**src/rtl/stack_eval_core_if.sv**
```systemverilog
// rtl/stack_eval_core_if.sv - token/answer bus between the token state machine and the calculator
interface stack_eval_core_if #(parameter int WIDTH = 32);
   logic             clear;
   logic             strobe;
   logic             is_op;
   logic [WIDTH-1:0] token;
   logic             ready;
   logic             answer_valid;
   logic [WIDTH-1:0] answer;
   logic             error;
   logic [2:0]       state_dbg;

   modport master (
      output clear, strobe, is_op, token,
      input  ready, answer_valid, answer, error, state_dbg
   );

   modport slave (
      input  clear, strobe, is_op, token,
      output ready, answer_valid, answer, error, state_dbg
   );
endinterface

```
**src/rtl/stack_eval_core.sv**
```systemverilog
// rtl/stack_eval_core.sv - shunting-yard infix calculator with operand and operator stacks
module stack_eval_core #(
   parameter int WIDTH = 32,
   parameter int DEPTH = 4
) (
   input  logic           clk,
   input  logic           reset_n,
   stack_eval_core_if.slave bus
);
   localparam int AW = (DEPTH > 1) ? $clog2(DEPTH) : 1;
   localparam int CW = $clog2(DEPTH + 1);
   localparam logic [CW-1:0] FULL = CW'(DEPTH);

   typedef enum logic [2:0] {
      IDLE   = 3'd0,
      RED_OP = 3'd1,
      RED_EQ = 3'd2,
      DONE   = 3'd3,
      ERR    = 3'd4
   } state_t;

   typedef enum logic [1:0] {
      OP_ADD = 2'd0,
      OP_SUB = 2'd1,
      OP_MUL = 2'd2
   } op_t;

   state_t           state, state_d;
   logic [WIDTH-1:0] opnd [DEPTH];
   op_t              ops  [DEPTH];
   logic [CW-1:0]    opnd_cnt, op_cnt;
   logic             expect_num;
   op_t              pend_op, tok_op, top_op;
   logic [WIDTH-1:0] answer_q;
   logic [WIDTH-1:0] opnd_a, opnd_b, red_val;
   logic [AW-1:0]    idx_a, idx_b, idx_o;
   logic             tok_op_valid, can_reduce, top_binds;
   logic             push_num, latch_op, push_op, reduce, load_ans;

   assign idx_b  = AW'(opnd_cnt - CW'(1));
   assign idx_a  = AW'(opnd_cnt - CW'(2));
   assign idx_o  = AW'(op_cnt - CW'(1));
   assign opnd_a = opnd[idx_a];
   assign opnd_b = opnd[idx_b];
   assign top_op = ops[idx_o];

   // Guarding the reduce on stack depth turns an impossible underflow into ERR.
   assign can_reduce = (opnd_cnt >= CW'(2)) && (op_cnt != '0);
   // Only '*' outranks; equal precedence reduces first for left associativity.
   assign top_binds  = (op_cnt != '0) && ((top_op == OP_MUL) || (pend_op != OP_MUL));

   always_comb begin
      red_val = opnd_a + opnd_b;
      case (top_op)
         OP_SUB:  red_val = opnd_a - opnd_b;
         OP_MUL:  red_val = opnd_a * opnd_b;
         default: red_val = opnd_a + opnd_b;
      endcase
   end

   always_comb begin
      tok_op_valid = 1'b1;
      tok_op       = OP_ADD;
      case (bus.token[3:0])
         4'hA:    tok_op = OP_ADD;
         4'hB:    tok_op = OP_SUB;
         4'hC:    tok_op = OP_MUL;
         default: tok_op_valid = 1'b0;
      endcase
   end

   always_comb begin
      state_d  = state;
      push_num = 1'b0;
      latch_op = 1'b0;
      push_op  = 1'b0;
      reduce   = 1'b0;
      load_ans = 1'b0;
      if (bus.clear) begin
         state_d = IDLE;
      end else begin
         case (state)
            IDLE: begin
               if (bus.strobe) begin
                  if (!bus.is_op) begin
                     if (expect_num && (opnd_cnt != FULL)) push_num = 1'b1;
                     else                                  state_d  = ERR;
                  end else if (bus.token[3:0] == 4'hE) begin
                     state_d = expect_num ? ERR : RED_EQ;
                  end else if (!tok_op_valid || expect_num) begin
                     state_d = ERR;
                  end else begin
                     latch_op = 1'b1;
                     state_d  = RED_OP;
                  end
               end
            end
            RED_OP: begin
               if (top_binds) begin
                  if (can_reduce) reduce  = 1'b1;
                  else            state_d = ERR;
               end else if (op_cnt == FULL) begin
                  state_d = ERR;
               end else begin
                  push_op = 1'b1;
                  state_d = IDLE;
               end
            end
            RED_EQ: begin
               if (op_cnt != '0) begin
                  if (can_reduce) reduce  = 1'b1;
                  else            state_d = ERR;
               end else if (opnd_cnt == '0) begin
                  state_d = ERR;
               end else begin
                  load_ans = 1'b1;
                  state_d  = DONE;
               end
            end
            DONE:    state_d = DONE;
            ERR:     state_d = ERR;
            default: state_d = ERR;
         endcase
      end
   end

   always_ff @(posedge clk or negedge reset_n) begin
      if (!reset_n) begin
         state      <= IDLE;
         opnd_cnt   <= '0;
         op_cnt     <= '0;
         expect_num <= 1'b1;
         pend_op    <= OP_ADD;
         answer_q   <= '0;
      end else begin
         state <= state_d;
         if (bus.clear) begin
            opnd_cnt   <= '0;
            op_cnt     <= '0;
            expect_num <= 1'b1;
            pend_op    <= OP_ADD;
            answer_q   <= '0;
         end else begin
            if (push_num) begin
               opnd_cnt   <= opnd_cnt + CW'(1);
               expect_num <= 1'b0;
            end
            if (latch_op) pend_op <= tok_op;
            if (push_op) begin
               op_cnt     <= op_cnt + CW'(1);
               expect_num <= 1'b1;
            end
            if (reduce) begin
               opnd_cnt <= opnd_cnt - CW'(1);
               op_cnt   <= op_cnt - CW'(1);
            end
            if (load_ans) answer_q <= opnd_b;
         end
      end
   end

   // Stack contents need no reset: the counters alone define what is live.
   always_ff @(posedge clk) begin
      if (push_num) opnd[AW'(opnd_cnt)] <= bus.token;
      if (reduce)   opnd[idx_a]         <= red_val;
      if (push_op)  ops[AW'(op_cnt)]    <= pend_op;
   end

   assign bus.ready        = (state == IDLE);
   assign bus.answer_valid = (state == DONE);
   assign bus.error        = (state == ERR);
   assign bus.answer       = answer_q;
   assign bus.state_dbg    = state;
endmodule
```
**src/flat_wrapper.sv**
```systemverilog
// flat-port wrapper written by rule: the top's interface ports become plain ports
module stack_eval_core_flat 
#(
   parameter int WIDTH = 32,
   parameter int DEPTH = 4
)
  (clk, reset_n, bus_clear, bus_strobe, bus_is_op, bus_token, bus_ready, bus_answer_valid, bus_answer, bus_error, bus_state_dbg);
  stack_eval_core_if #(.WIDTH(WIDTH)) bus_i ();
  input  logic clk;
  input  logic reset_n;
  input wire logic [$bits(bus_i.clear)-1:0] bus_clear;
  input wire logic [$bits(bus_i.strobe)-1:0] bus_strobe;
  input wire logic [$bits(bus_i.is_op)-1:0] bus_is_op;
  input wire logic [$bits(bus_i.token)-1:0] bus_token;
  output wire logic [$bits(bus_i.ready)-1:0] bus_ready;
  output wire logic [$bits(bus_i.answer_valid)-1:0] bus_answer_valid;
  output wire logic [$bits(bus_i.answer)-1:0] bus_answer;
  output wire logic [$bits(bus_i.error)-1:0] bus_error;
  output wire logic [$bits(bus_i.state_dbg)-1:0] bus_state_dbg;
  assign bus_i.clear = bus_clear;
  assign bus_i.strobe = bus_strobe;
  assign bus_i.is_op = bus_is_op;
  assign bus_i.token = bus_token;
  assign bus_ready = bus_i.ready;
  assign bus_answer_valid = bus_i.answer_valid;
  assign bus_answer = bus_i.answer;
  assign bus_error = bus_i.error;
  assign bus_state_dbg = bus_i.state_dbg;
  stack_eval_core #(.WIDTH(WIDTH), .DEPTH(DEPTH)) u_core (.clk(clk), .reset_n(reset_n), .bus(bus_i));
endmodule
```
**config.mk**
```make
export PLATFORM = asap7
export DESIGN_NAME = stack_eval_core_flat
export DESIGN_NICKNAME = d
export VERILOG_FILES = /design/src/rtl/stack_eval_core_if.sv /design/src/rtl/stack_eval_core.sv /design/src/flat_wrapper.sv
export SDC_FILE = /design/constraint.sdc
export NUM_CORES = 2
export LEC_CHECK = 0
export CORE_MARGIN = 0.75
export CORE_UTILIZATION = 50
export CORNER = BC
export CTS_BUF_LIST = BUFx8_ASAP7_75t_R
export DETAILED_ROUTE_END_ITERATION = 8
export DONT_BUFFER_PORTS = 1
export PLACE_DENSITY = 0.76
export SYNTH_ARGS = -nofsm -noshare
export SYNTH_HDL_FRONTEND = slang
export SYNTH_SLANG_ARGS = --single-unit
```
**constraint.sdc**
```tcl
# times in ps, capacitances in fF
create_clock -name clk -period 960 [get_ports clk]
set_input_delay 144 -clock clk [delete_from_list [all_inputs] [get_ports clk]]
set_output_delay 144 -clock clk [all_outputs]
set_load 1 [all_outputs]
```
==> summary.md <==
| Metric | Value |
|---|---|
| Status | finished, final reports clean |
| CP required | between 1000 and 1500 ps |
| Tightest Pin Transition | 254 ps |
| Area grow syn2layout | 1.28% |
| CTS HTree Levels | 4 |
| Synth Register Bits | 180 |
| Synth top area share | 18.4% |
| Relative slew slack | 20.7% |
| Synth Flop Type | DFFHQNx1 |
| Gp weighted congestion | 0.641 |
| Top post-synthesis cells by area | FAx1, AND2x2, DFFHQNx1 |
| Residual DRC | 0 |
| Io pins | 75 |
| # nets final | 4238 |
| Final ANT Viol Nets | 0 |
| DRT Pass-1 Iters | 4 |
| Die Area | slightly below 0.001 mm² |
| Final setup vio count | 0 |
| Kind of critical path | reg2reg |
| Synth warn | 1 |
| Initial core utilization | 50.6% |
| Fin crit share | 97.4% |
| Core Area | 872 µm² |
| Cell taking the most area after synthesis | FAx1 |
| Worst-Skew Late Latency | 55 ps |
| Arr. time, crit path | 979 ps |
| CTS Sinks | 180 |
| Die width | 31.2 µm |
| Commonest cells in the netlist | INVx1, AND2x2, FAx1, NAND2x1, AO21x1 |
| Clock skew | roughly 6.2 ps |
| Final wirelength | 10.5 mm |
| Netlist cell types | 53 |
| CTS tree | done |
| Inserted Clock Buffers | 17 |
| Post-synthesis cell area | 441 µm² |
| Port-buffer cells | 0 |
| Layout cell share with drive strength beyond 1 | 36.4% |
| Ys async rst share | 24.4% |
| Max capacitance violation total | 0 |
| Seq/Total Area, Yosys | 12.8% |
| Clk buf depth | 2 |
| First-pass GRT wire length | approximately 16 mm |
| GRT Residual Overflow | 0 |
| Hold buffer count at CTS | 0 |
| Largest net degree at the start of global routing | 111 |
| Number of DRC markers in iteration 0 | 903 |
| Vias in the first global route | 29100 |
| Clk root buf | BUFx8 |
| Post-Syn Area per Cell | 0.114 µm² |
| Final Non-Filler Cells | 4088 |
| Period minus WS final | 935 ps |
| Drt wl/cell | about 2.6 µm |
| Hold Slack | 33.2 ps |
| Post-cts gate resize count | 0 |
| Clock-pin slew on the worst setup and hold paths | 16 ps |
| Row cnt | 109 |
| Dpl hpwl | around 8.4 mm |
| Fin. max-slew vios | 0 |
| Cell count of the worst reg-to-reg path | 27 |
| Die Y | 31.2 µm |
| Fin util | 51.2% |
| Final Hold Vio Count | 0 |
| Post-synthesis instance total | 3884 |
| Placed Cells | 4044 |
| Worst-path fanout max | 110 |
| N_diodes | 0 |
| Total GRT Usage | 13.1% |
| Crit. End Element | register |
| Most common cell in the synthesized netlist | INVx1 |
| Fmax | around 1100 MHz |
| Hold Path Stages | 1 |
| Hold Path Class | reg2reg |
| Avg Vias per Cell | 7.78 |
| Vias | 31800 |
| CP startpoint kind | register |
state kept, by name, indices dropped and copies added (netlist names):
| signal | cells |
|---|---|
| u_core.ops | 8 |
| u_core.expect_num | 1 |
| u_core.opnd_cnt | 3 |
| u_core.opnd | 128 |
| u_core.bus.state_dbg | 3 |
| u_core.pend_op | 2 |
| u_core.op_cnt | 3 |
| u_core.bus.answer | 32 |
cells by family after synthesis:
kind of cell	count (synthesis)	synth area share, %
AND/OR/NAND/NOR	1255	25.6
buffers and inverters	976	11.5
AO/OA/AOI/OAI	701	18.5
adder cells (fa/ha/maj)	456	20.1
XOR/XNOR	315	11.5
flip-flops	180	12.8
other	1	0.00991
metrics by stage:
stage / TNS [ps] / worst slack, ps / instance area [µm²]
CTS: 0 / 13.3 / 446
finish: 0 / 24.8 / 447
detailed placement: -6.41 / -2.03 / 441
floorplan: 0 / 7.15 / 443
global route: -3.23 / -2.22 / 447
global placement: 0 / 8.09 / 441
final timing paths:
kind	end	slack (ps)	start
min	u_core.ops[3][0]	33	u_core.ops[3][0]
max in group asynchronous	u_core.bus.answer[21]	865	reset_n
max	u_core.opnd[0][31]	25	u_core.opnd_cnt[1]
min in group asynchronous	u_core.op_cnt[1]	70	reset_n
max reg2reg	u_core.opnd[0][31]	25	u_core.opnd_cnt[1]
min reg2reg	u_core.ops[3][0]	33	u_core.ops[3][0]
placed cells by master (no fill, tap or decap), drive strengths merged, types with 31 or more instances in the layout:
| cell | synthesis | layout |
|---|---|---|
| AND3 | 76 | 76 |
| NAND2 | 379 | 379 |
| BUF | 240 | 116 |
| DFFHQN | 136 | 136 |
| OA211 | 113 | 113 |
| XNOR2 | 216 | 216 |
| NOR2 | 120 | 120 |
| OR4 | 31 | 31 |
| DFFASRHQN | 44 | 44 |
| AO21 | 233 | 233 |
| MAJ | 58 | 58 |
| FA | 398 | 398 |
| OR2 | 46 | 46 |
| AND2 | 500 | 500 |
| OR3 | 37 | 37 |
| OA21 | 161 | 161 |
| XOR2 | 99 | 99 |
| INV | 736 | 745 |
| TIEHI | 1 | 44 |
critical path, cell delays in order, from the launching register on:
cell         delay (ps)
DFFASRHQNx1          56
BUFx6f               41
AND2x2               41
AO21x1               16
AND2x2               15
AOI21x1              45
NAND2x1              15
FAx1                 51
FAx1                 57
FAx1                 47
INVx1                18
FAx1                 51
FAx1                 58
FAx1                 41
INVx1                14
FAx1                 20
XNOR2x2              30
XNOR2x2              21
XNOR2x2              25
XNOR2x2              21
XNOR2x2              25
XNOR2x2              21
XNOR2x2              25
XNOR2x2              21
XNOR2x2              27
OR3x1                21
AOI21x1              20
OA31x2               29
repair_timing:
item | CTS | global route
setup buffers | 2 | 12
endpoints found under the setup margin | 1 | 32
pin swaps | 1 | 9
layer usage:
layer | up-vias | wire [µm] | track usage (%)
M2 | 18000 | 3330 | 29.9
M4 | 239 | 1600 | 3.51
M3 | 2488 | 5250 | 27.2
M1 | 11000 | - | -
M6 | 2 | 5 | 0.0453
M7 | - | 7 | 0.0743
M5 | 4 | 336 | 2.84
layout make-up:
type,count,area (µm²)
Tap cell,273,7.96
Timing Repair Buffer,97,9.19
Tie cell,44,1.92
Clock inverter,12,1.84
Clock buffer,19,3.32
Inverter,736,32.3
Sequential cell,180,56.3
Fill cell,4540,426
Multi-Input combinational cell,2727,334
Power is not shown: default switching activity piles up to over one toggle a cycle in this logic, so the estimate is an artifact.
